$ cat src/rtl/serial_rx_sequencer_if.sv
// Bundle between the receive sequencer, its SIPO shift register and the byte consumer.
// Parity_Error exists only when RX_PARITY_EN is defined.
interface serial_rx_sequencer_if;
`ifdef RX_PARITY_EN
    logic Parity_Error;
`endif
    logic Serial_Data;
    logic Shift_Flag;
    logic Sipo_Reset;
    logic Byte_Valid;
    logic Byte_Ready;
    logic Frame_Error;
    logic Overrun;
    logic Busy;

    modport master (
`ifdef RX_PARITY_EN
        output Parity_Error,
`endif
        output Serial_Data, Shift_Flag, Sipo_Reset, Byte_Valid,
        output Frame_Error, Overrun, Busy,
        input  Byte_Ready
    );

    modport slave (
`ifdef RX_PARITY_EN
        input  Parity_Error,
`endif
        input  Serial_Data, Shift_Flag, Sipo_Reset, Byte_Valid,
        input  Frame_Error, Overrun, Busy,
        output Byte_Ready
    );
endinterface

$ cat src/rtl/serial_rx_sequencer.sv
// UART-style receive sequencer driving an external 8-bit SIPO; RX_PARITY_EN adds an even-parity bit.
// Latency: Byte_Valid rises 1 cycle after the stop-bit sample (plus SYNC_STAGES on the line input).
// Backpressure: Byte_Valid holds until Byte_Ready; a new start while still valid drops it and pulses Overrun.
module serial_rx_sequencer #(
    parameter int CLKS_PER_BIT = 434,
    parameter int SYNC_STAGES  = 2
) (
    input  logic                          CLOCK_50,
    input  logic                          Reset_n,
    input  logic                          Serial_In,
    serial_rx_sequencer_if.master         rx_if
);

    localparam int BW = $clog2(CLKS_PER_BIT);
    localparam logic [BW-1:0] HALF_LD = BW'(CLKS_PER_BIT / 2 - 1);
    localparam logic [BW-1:0] FULL_LD = BW'(CLKS_PER_BIT - 1);

    typedef enum logic [2:0] {
        IDLE,
        START,
        DATA,
`ifdef RX_PARITY_EN
        PARITY,
`endif
        STOP,
        WAIT_HIGH
    } state_t;

    logic [SYNC_STAGES-1:0] sync_q;
    logic                   rx;

    state_t         state_q, state_d;
    logic [BW-1:0]  baud_q,  baud_d;
    logic [2:0]     bit_q,   bit_d;
    logic           sdat_q,  sdat_d;
    logic           shift_q, shift_d;
    logic           srst_q,  srst_d;
    logic           valid_q, valid_d;
    logic           ferr_q,  ferr_d;
    logic           ovr_q,   ovr_d;
`ifdef RX_PARITY_EN
    logic           par_q,   par_d;
    logic           ppend_q, ppend_d;
    logic           perr_q,  perr_d;
`endif

    // The line idles high, so the synchroniser presets to 1 to avoid a phantom start after reset.
    always_ff @(posedge CLOCK_50 or negedge Reset_n) begin
        if (!Reset_n) sync_q <= '1;
        else          sync_q <= {sync_q[SYNC_STAGES-2:0], Serial_In};
    end

    assign rx = sync_q[SYNC_STAGES-1];

    always_ff @(posedge CLOCK_50 or negedge Reset_n) begin
        if (!Reset_n) begin
            state_q <= IDLE;
            baud_q  <= '0;
            bit_q   <= '0;
            sdat_q  <= 1'b0;
            shift_q <= 1'b0;
            srst_q  <= 1'b0;
            valid_q <= 1'b0;
            ferr_q  <= 1'b0;
            ovr_q   <= 1'b0;
`ifdef RX_PARITY_EN
            par_q   <= 1'b0;
            ppend_q <= 1'b0;
            perr_q  <= 1'b0;
`endif
        end else begin
            state_q <= state_d;
            baud_q  <= baud_d;
            bit_q   <= bit_d;
            sdat_q  <= sdat_d;
            shift_q <= shift_d;
            srst_q  <= srst_d;
            valid_q <= valid_d;
            ferr_q  <= ferr_d;
            ovr_q   <= ovr_d;
`ifdef RX_PARITY_EN
            par_q   <= par_d;
            ppend_q <= ppend_d;
            perr_q  <= perr_d;
`endif
        end
    end

    always_comb begin
        state_d = state_q;
        baud_d  = (baud_q != '0) ? baud_q - BW'(1) : baud_q;
        bit_d   = bit_q;
        sdat_d  = sdat_q;
        shift_d = 1'b0;
        srst_d  = 1'b0;
        valid_d = valid_q && !rx_if.Byte_Ready;
        ferr_d  = 1'b0;
        ovr_d   = 1'b0;
`ifdef RX_PARITY_EN
        par_d   = par_q;
        ppend_d = ppend_q;
        perr_d  = 1'b0;
`endif
        case (state_q)
            IDLE: begin
                if (!rx) begin
                    srst_d  = 1'b1;
                    baud_d  = HALF_LD;
                    valid_d = 1'b0;
                    ovr_d   = valid_q && !rx_if.Byte_Ready;
                    state_d = START;
                end
            end
            START: begin
                if (baud_q == '0) begin
                    if (rx) begin
                        state_d = IDLE;
                    end else begin
                        baud_d  = FULL_LD;
                        bit_d   = '0;
`ifdef RX_PARITY_EN
                        par_d   = 1'b0;
`endif
                        state_d = DATA;
                    end
                end
            end
            DATA: begin
                if (baud_q == '0) begin
                    sdat_d  = rx;
                    shift_d = 1'b1;
                    bit_d   = bit_q + 3'd1;
                    baud_d  = FULL_LD;
`ifdef RX_PARITY_EN
                    par_d   = par_q ^ rx;
                    if (bit_q == 3'd7) state_d = PARITY;
`else
                    if (bit_q == 3'd7) state_d = STOP;
`endif
                end
            end
`ifdef RX_PARITY_EN
            // The parity bit is checked here but never shifted into the SIPO.
            PARITY: begin
                if (baud_q == '0) begin
                    ppend_d = par_q ^ rx;
                    baud_d  = FULL_LD;
                    state_d = STOP;
                end
            end
`endif
            STOP: begin
                if (baud_q == '0) begin
`ifdef RX_PARITY_EN
                    perr_d  = ppend_q;
                    valid_d = rx && !ppend_q;
`else
                    valid_d = rx;
`endif
                    ferr_d  = !rx;
                    state_d = rx ? IDLE : WAIT_HIGH;
                end
            end
            WAIT_HIGH: begin
                if (rx) state_d = IDLE;
            end
            default: state_d = IDLE;
        endcase
    end

    assign rx_if.Serial_Data = sdat_q;
    assign rx_if.Shift_Flag  = shift_q;
    assign rx_if.Sipo_Reset  = srst_q;
    assign rx_if.Byte_Valid  = valid_q;
    assign rx_if.Frame_Error = ferr_q;
    assign rx_if.Overrun     = ovr_q;
    assign rx_if.Busy        = (state_q != IDLE);
`ifdef RX_PARITY_EN
    assign rx_if.Parity_Error = perr_q;
`endif

endmodule

$ cat src/flat_wrapper.sv
// flat-port wrapper written by rule: the top's interface ports become plain ports
module serial_rx_sequencer_flat 
#(
    parameter int CLKS_PER_BIT = 434,
    parameter int SYNC_STAGES  = 2
)
  (CLOCK_50, Reset_n, Serial_In, rx_if_Serial_Data, rx_if_Shift_Flag, rx_if_Sipo_Reset, rx_if_Byte_Valid, rx_if_Frame_Error, rx_if_Overrun, rx_if_Busy, rx_if_Byte_Ready);
  serial_rx_sequencer_if rx_if_i ();
  input  logic CLOCK_50;
  input  logic Reset_n;
  input  logic Serial_In;
  output wire logic [$bits(rx_if_i.Serial_Data)-1:0] rx_if_Serial_Data;
  output wire logic [$bits(rx_if_i.Shift_Flag)-1:0] rx_if_Shift_Flag;
  output wire logic [$bits(rx_if_i.Sipo_Reset)-1:0] rx_if_Sipo_Reset;
  output wire logic [$bits(rx_if_i.Byte_Valid)-1:0] rx_if_Byte_Valid;
  output wire logic [$bits(rx_if_i.Frame_Error)-1:0] rx_if_Frame_Error;
  output wire logic [$bits(rx_if_i.Overrun)-1:0] rx_if_Overrun;
  output wire logic [$bits(rx_if_i.Busy)-1:0] rx_if_Busy;
  input wire logic [$bits(rx_if_i.Byte_Ready)-1:0] rx_if_Byte_Ready;
  assign rx_if_Serial_Data = rx_if_i.Serial_Data;
  assign rx_if_Shift_Flag = rx_if_i.Shift_Flag;
  assign rx_if_Sipo_Reset = rx_if_i.Sipo_Reset;
  assign rx_if_Byte_Valid = rx_if_i.Byte_Valid;
  assign rx_if_Frame_Error = rx_if_i.Frame_Error;
  assign rx_if_Overrun = rx_if_i.Overrun;
  assign rx_if_Busy = rx_if_i.Busy;
  assign rx_if_i.Byte_Ready = rx_if_Byte_Ready;
  serial_rx_sequencer #(.CLKS_PER_BIT(CLKS_PER_BIT), .SYNC_STAGES(SYNC_STAGES)) u_core (.CLOCK_50(CLOCK_50), .Reset_n(Reset_n), .Serial_In(Serial_In), .rx_if(rx_if_i));
endmodule
$ cat config.mk
export PLATFORM = ihp-sg13g2
export DESIGN_NAME = serial_rx_sequencer_flat
export DESIGN_NICKNAME = d
export VERILOG_FILES = /design/src/rtl/serial_rx_sequencer_if.sv /design/src/rtl/serial_rx_sequencer.sv /design/src/flat_wrapper.sv
export SDC_FILE = /design/constraint.sdc
export NUM_CORES = 1
export LEC_CHECK = 0
export BUFFER_PORTS_ARGS = -buffer_cell sg13g2_buf_2
export CAP_MARGIN = 0
export CORE_AREA = 22 22 85 88
export DETAILED_ROUTE_END_ITERATION = 12
export DIE_AREA = 0 0 107 110
export GPL_TIMING_DRIVEN = 0
export PLACE_DENSITY = 0.79
export SLEW_MARGIN = 15
export SYNTH_ARGS = -nofsm -noshare
export SYNTH_HDL_FRONTEND = slang
export SYNTH_SLANG_ARGS = --single-unit
$ cat constraint.sdc
create_clock -name CLOCK_50 -period 1.35 [get_ports CLOCK_50]
set_input_delay 0.27 -clock CLOCK_50 [delete_from_list [all_inputs] [get_ports CLOCK_50]]
set_output_delay 0.27 -clock CLOCK_50 [all_outputs]
set_load 0.02 [all_outputs]
==> impl_metrics.json, run 1 <==
{
  "status": "finished clean",
  "ir_worst_vdd_mv": 4.61,
  "synth_warnings": 1,
  "ys.flop_type": "dfrbpq_1",
  "power.density_nw_per_um2": 761,
  "post-route-period-util_pct": 90.3,
  "grt_first_pass_wirelength_um": 5260,
  "tap_cells": 0,
  "leakage_nw": 120,
  "ios": 11,
  "drv_cap": 0,
  "via_per_inst": 6.21,
  "fp-row-count": 17,
  "finalCriticalPeriod_ps": 1220,
  "max_stage_delay_ps": 240,
  "antenna_found_initial": 0,
  "critPathCaptureType": "register",
  "comb_power_share_pct": 16.9,
  "antennaDiodeCount": 0,
  "finClkSkew_ps": 8.05,
  "min-delay-path-class": "input pin to register",
  "worstSetupPathType": "register to register",
  "worstMarginPinSlew_ps": 224,
  "cts_root_buf": "buf_2",
  "clk_pin_slew_ps": 60,
  "timing.final.hold_violations": 0,
  "grt_pass1_vias": 841,
  "vias": 863,
  "holdPathStages": 2,
  "die_area_um2": 11800,
  "path_max_fanout": 8,
  "gr-usage-all-layers_pct": 4.25,
  "clkLatencyLatePin_ps": 200,
  "worst_ep_arrival_time_ps": 1280,
  "first_pass_iters": 4,
  "cts_sinks": 23,
  "reg2reg_depth": 6,
  "max_freq_mhz": 820,
  "ant_nets": 0,
  "area_growth_pct": 11.4,
  "setup-tns-final_ps": 0,
  "rsz0062_at_grt": "false",
  "globalplace.congestion": 0.453,
  "io_buffers": 10,
  "cts_tree": "done",
  "die-width_um": 107,
  "cellInternalPower_mw": 1.32,
  "ys_top_cells_by_area": "dfrbpq_1 56%, o21ai_1 5.9%, nor2_1 4.0%, nand3_1 3.6%, a21oi_1 3.2%",
  "drc": 0,
  "cp_cell_sequence": "nor4_2 -> and3_1 -> buf_8 -> buf_1 -> nand3_1 -> o21ai_1",
  "wl_per_cell_um": 23.1,
  "dr.first_iter.drc_count": 66,
  "synthCells": 113,
  "synth_fp_nets": 117,
  "yosys.area.top_type": "dfrbpq_1",
  "cts_hold_buf": 0,
  "critPathSlowestCell": "dfrbpq_1",
  "grt_max_degree": 9,
  "die_h_um": 110,
  "layout_setup_ws_ps": 131,
  "critical_path.top_delay_family": "simple AND/OR/NAND/NOR gates",
  "start_util_pct": 49.7,
  "worstPathRequired_ps": 1410,
  "clk_path_buf_depth": 2,
  "dp_slack_ps": 76.3,
  "power_frac_clock_pct": 12.6,
  "start_kind": "register",
  "cts_buffers": 5,
  "cp.depth": 6,
  "grt-ovfl-total": 0,
  "fin_area_um2": 2240,
  "fin_nets": 144,
  "netlist_area_um2": 2010,
  "wirelength_um": 3210,
  "p_switching_mw": 0.380,
  "synth_seq_cells": 23,
  "dp_hpwl_um": 2460,
  "slew_viol_final": 0,
  "drive_above_1_share_pct": 15.8,
  "final_util_pct": 55.3,
  "core_area_um2": 4040,
  "setup_violations": 0,
  "swShare_pct": 22.3,
  "path_buf_inv": 2,
  "syn_avg_cell_area_um2": 17.8,
  "ys_seq_area_share_pct": 56.1,
  "synth_top_area_share_pct": 56.1,
  "max_slew_margin_pct": 91.1,
  "drv_fanout": 0,
  "htree_levels": 2,
  "power_frac_seq_pct": 70.5,
  "ys_types": 28,
  "place_area_um2": 2150
}
==> power groups by stage <==
stage | sequential (mW) | clock [mW] | combinational [mW]
3_3_place_gp | 1.20 | 0 | 0.252
6_report | 1.20 | 0.214 | 0.288
4_1_cts | 1.20 | 0.216 | 0.274
5_1_grt | 1.21 | 0.237 | 0.324
3_5_place_dp | 1.21 | 0 | 0.272
2_1_floorplan | 1.19 | 0 | 0.211
==> cells by family (layout without fill, tap and decap cells) <==
logic type	Yosys count	in the layout	share of synthesized area, %
AOI/OAI and AO/OA	23	23	10.9
xor gates and xnor gates	3	3	2.17
buffers and inverters	10	36	4.70
DFF	23	23	56.1
muxes	2	2	1.81
and+or+nand+nor	52	52	24.2
==> stage by stage <==
step,power (mW),cells,hold slack [ps]
6_report,1.70,139,172
5_1_grt,1.77,139,152
4_1_cts,1.69,136,166
3_5_place_dp,1.48,130,184
3_3_place_gp,1.45,123,184
2_1_floorplan,1.40,113,184
==> synthesized netlist by cell type, types with 2 or more instances <==
master and number:
dfrbpq_1 23, o21ai_1 13, nor2_1 11, nand3_1 8, a21oi_1 7, inv_1 6
nand2_1 6, nand2b_1 4, nor2b_1 4, or2_1 4, and2_1 3, nand4_1 3
buf_4 2, mux2_1 2, or3_1 2, or4_1 2, xnor2_1 2
==> sequential cells by signal (all words and copies together) (netlist names) <==
signal,flops
u_core.rx_if.Frame_Error,1
u_core.rx_if.Serial_Data,1
u_core.rx_if.Sipo_Reset,1
u_core.sync_q,2
u_core.rx_if.Overrun,1
u_core.state_q,3
u_core.baud_q,9
u_core.rx_if.Byte_Valid,1
u_core.rx_if.Shift_Flag,1
u_core.bit_q,3
==> cell type report <==
| class | count | area, um^2 |
|---|---|---|
| clock buffer | 5 | 45.4 |
| buffer | 4 | 61.7 |
| clock inverter | 1 | 5.44 |
| fill | 240 | 1810 |
| multi-input combinational | 80 | 800 |
| timing repair buffer | 20 | 163 |
| sequential | 23 | 1130 |
| inverter | 6 | 32.7 |
==> per-layer routing <==
layer	up-vias	global-route usage (%)	wire, um
Metal1	465	-	-
Metal2	377	13.0	1980
Metal3	21	4.94	1130
Metal4	0	0	96
Metal5	-	0	0
==> layout by cell type, fill, tap and decap left out, types with 2 or more instances in the layout <==
cell | netlist | layout
nand2_1 | 6 | 6
nand2b_1 | 4 | 4
nor4_2 | 1 | 2
inv_1 | 6 | 7
buf_2 | 1 | 16
dfrbpq_1 | 23 | 23
o21ai_1 | 13 | 13
xnor2_1 | 2 | 2
buf_4 | 2 | 2
or2_1 | 4 | 4
mux2_1 | 2 | 2
nor2b_1 | 4 | 4
nand3_1 | 8 | 8
or3_1 | 2 | 2
a21oi_1 | 7 | 7
nand4_1 | 3 | 3
buf_1 | 0 | 10
or4_1 | 2 | 2
and2_1 | 3 | 3
nor2_1 | 11 | 10
==> path summary, 6_finish.rpt <==
| check | start | end | slack [ps] |
|---|---|---|---|
| worst min register to register | u_core.sync_q[0] | u_core.sync_q[1] | 200 |
| worst min-delay path | Serial_In | u_core.sync_q[0] | 170 |
| worst max register to register | u_core.baud_q[5] | u_core.baud_q[0] | 130 |
| worst max-delay path | u_core.baud_q[5] | u_core.baud_q[0] | 130 |
| max in group asynchronous | Reset_n | u_core.rx_if.Byte_Valid | 650 |
| min in group asynchronous | Reset_n | u_core.baud_q[5] | 410 |
==> timing repair <==
| action | CTS | global route |
|---|---|---|
| setup buffers | 0 | 3 |
| endpoints found under the hold margin | 0 | 0 |
| resized for setup | 0 | 2 |
| setup endpoints to repair | 0 | 10 |
Power figures use the tool's default switching activity.
==> run 2: changes to the inputs <==
Settings changed: ABC_AREA set to 1, CAP_MARGIN 0 to 20, PLACE_DENSITY 0.79 to 0.78.
==> run 2 against run 1 <==
  * Power rose by 2.5%
  * Sequential power fell by 4%
  * Via count fell by 5.4%
  * Cell count rose by 6.5%
  * Non-clock buffer count fell by 6
  * Highest routed layer unchanged
==> impl_metrics.json, run 2 <==
{
  "status": "finished clean",
  "min-delay-start": "Serial_In",
  "finalCriticalPeriod_ps": 1250,
  "globalplace.congestion": 0.472,
  "finClkSkew_ps": 6.91,
  "dr.first_iter.drc_count": 101,
  "grt_max_degree": 9,
  "dp_slack_ps": 62.7,
  "wl_per_cell_um": 19.4,
  "timing.final.hold_violations": 0,
  "fin_nets": 153,
  "reg.largest.list": "u_core.baud_q (9), u_core.bit_q (3), u_core.state_q (3)",
  "die_h_um": 110,
  "drv_fanout": 0,
  "drive_above_1_share_pct": 14.9,
  "die_area_um2": 11800,
  "fin_area_um2": 2160,
  "max_freq_mhz": 799,
  "layout_common_cells": "29 x nand2_1, 23 x dfrbpq_1, 20 x inv_1, 15 x buf_2, 12 x nor2_1",
  "power.density_nw_per_um2": 807,
  "grt_use_metal3_pct": 5.16,
  "drc": 0,
  "htree_levels": 2,
  "fp-row-count": 17,
  "antenna_found_initial": 0,
  "cts_buffers": 5,
  "cellInternalPower_mw": 1.31,
  "r2r-end": "u_core.baud_q[7]",
  "critPathCaptureType": "register",
  "dp_cells": 139,
  "layoutNonFillerInstCount": 148,
  "synth_most_common_cell": "nand2_1",
  "yosys.area.top_type": "dfrbpq_1",
  "largest_reg_flops": 9,
  "place_area_um2": 2090,
  "ios": 11,
  "leakage_nw": 130,
  "gr-usage-all-layers_pct": 3.68,
  "regMostFlops": "u_core.baud_q",
  "start_kind": "register",
  "power_frac_seq_pct": 65.9,
  "path_max_fanout": 4,
  "grt_pass1_vias": 788,
  "whs_endpoint": "u_core.sync_q[0]",
  "drv_cap": 0,
  "grt_use_metal4_pct": 0,
  "setup-tns-final_ps": 0,
  "cts_hold_buf": 0,
  "core_area_um2": 4040,
  "dp_hpwl_um": 2190,
  "vias": 816,
  "fin_hold_ws_ps": 165,
  "reg2reg_from": "u_core.baud_q[0]",
  "globalRoutemetal2Util_pct": 10.1,
  "worstPathRequired_ps": 1440,
  "grt_first_pass_wirelength_um": 4570,
  "cts_root_buf": "buf_2",
  "worst_ep_arrival_time_ps": 1340,
  "synth_fp_nets": 129,
  "p_switching_mw": 0.436,
  "post-route-period-util_pct": 92.7,
  "cts_tree": "done",
  "io_buffers": 10,
  "fillers": 213,
  "postCtsSetupBuffers": 0,
  "cts_sinks": 23,
  "via_per_inst": 5.51,
  "clk_path_buf_depth": 2,
  "clkLatencyLatePin_ps": 210,
  "netlist_area_um2": 1970,
  "power_mw": 1.74,
  "final_util_pct": 53.5,
  "max_slew_margin_pct": 91.1,
  "die-width_um": 107,
  "holdPathStages": 2,
  "swShare_pct": 25.0,
  "power_frac_clock_pct": 12.4,
  "first_pass_iters": 4,
  "area_growth_pct": 9.77,
  "wirelength_um": 2870,
  "synth_commonest_cells": "29 x nand2_1, 23 x dfrbpq_1, 19 x inv_1",
  "min-delay-path-class": "input pin to register",
  "reg2reg_depth": 7,
  "ctsResizeCount": 0,
  "grt-busiest-layer": "Metal2",
  "slew_viol_final": 0,
  "ys.flop_type": "dfrbpq_1",
  "layout_setup_ws_ps": 98.6,
  "start_util_pct": 48.7,
  "final_common_cell": "nand2_1",
  "tap_cells": 0,
  "worstSetupPathType": "register to register",
  "comb_power_share_pct": 21.6,
  "worstMarginPinSlew_ps": 223,
  "ir_worst_vdd_mv": 4.47,
  "synth_warnings": 1,
  "clk_pin_slew_ps": 70,
  "ys_types": 18,
  "ant_nets": 0,
  "setup_violations": 0,
  "syn_avg_cell_area_um2": 15.7,
  "synthCells": 125,
  "antennaDiodeCount": 0,
  "ys_seq_area_share_pct": 57.2,
  "synth_top_area_share_pct": 57.2,
  "rrSetupSlack_ps": 100,
  "synth_seq_cells": 23,
  "grt-ovfl-total": 0,
  "ys_top_cells_by_area": "dfrbpq_1 57%, nand2_1 11%, inv_1 5.3%, nor2_1 4.4%, o21ai_1 4.1%"
}
run 2: how the worst max path moves through the flow:
stage | cells after the start | end | slack, ps | startpoint
6_report | 7 | u_core.baud_q[7] | 100 | u_core.baud_q[0]
5_1_grt | 7 | u_core.bit_q[1] | -10 | u_core.baud_q[0]
4_1_cts | 7 | u_core.bit_q[1] | 30 | u_core.baud_q[0]
3_5_place_dp | 8 | u_core.bit_q[0] | 60 | u_core.baud_q[0]
3_3_place_gp | 8 | u_core.bit_q[0] | 90 | u_core.baud_q[0]
2_1_floorplan | 9 | u_core.state_q[0] | 220 | u_core.baud_q[0]
run 2: cell type report:
cell class	instances	area (um^2)	share of cell area (%)
multi-input combinational	82	724	33.5
timing repair buffer	17	142	6.55
clock inverter	1	5.44	0.252
buffer	1	14.5	0.672
inverter	19	103	4.79
clock buffer	5	45.4	2.10
sequential	23	1130	52.1
run 2: cell families after synthesis:
group | share of synthesized area, %
simple gates | 25.7
flops | 57.2
compound gates | 7.37
buf+inv | 5.99
xor+xnor | 3.69
run 2: per-layer routing:
metal / up-vias / routed length [um]
Metal4: 0 / 34
Metal3: 8 / 1140
Metal1: 458 / -
Metal2: 350 / 1690
Metal5: - / 0
run 2: power groups by stage:
stage	clock, mW	sequential (mW)	combinational (mW)
3_3_place_gp	0	1.16	0.358
4_1_cts	0.221	1.15	0.377
6_report	0.217	1.15	0.377
2_1_floorplan	0	1.16	0.278
5_1_grt	0.250	1.16	0.428
3_5_place_dp	0	1.17	0.375
run 2: critical path: stages, from the launching register on:
cell and delay (ps):
dfrbpq_1 210, nor2_2 80, nand4_1 190, nor3_2 190, buf_1 130, nand4_1 200
nand2_1 80, nand2_1 50
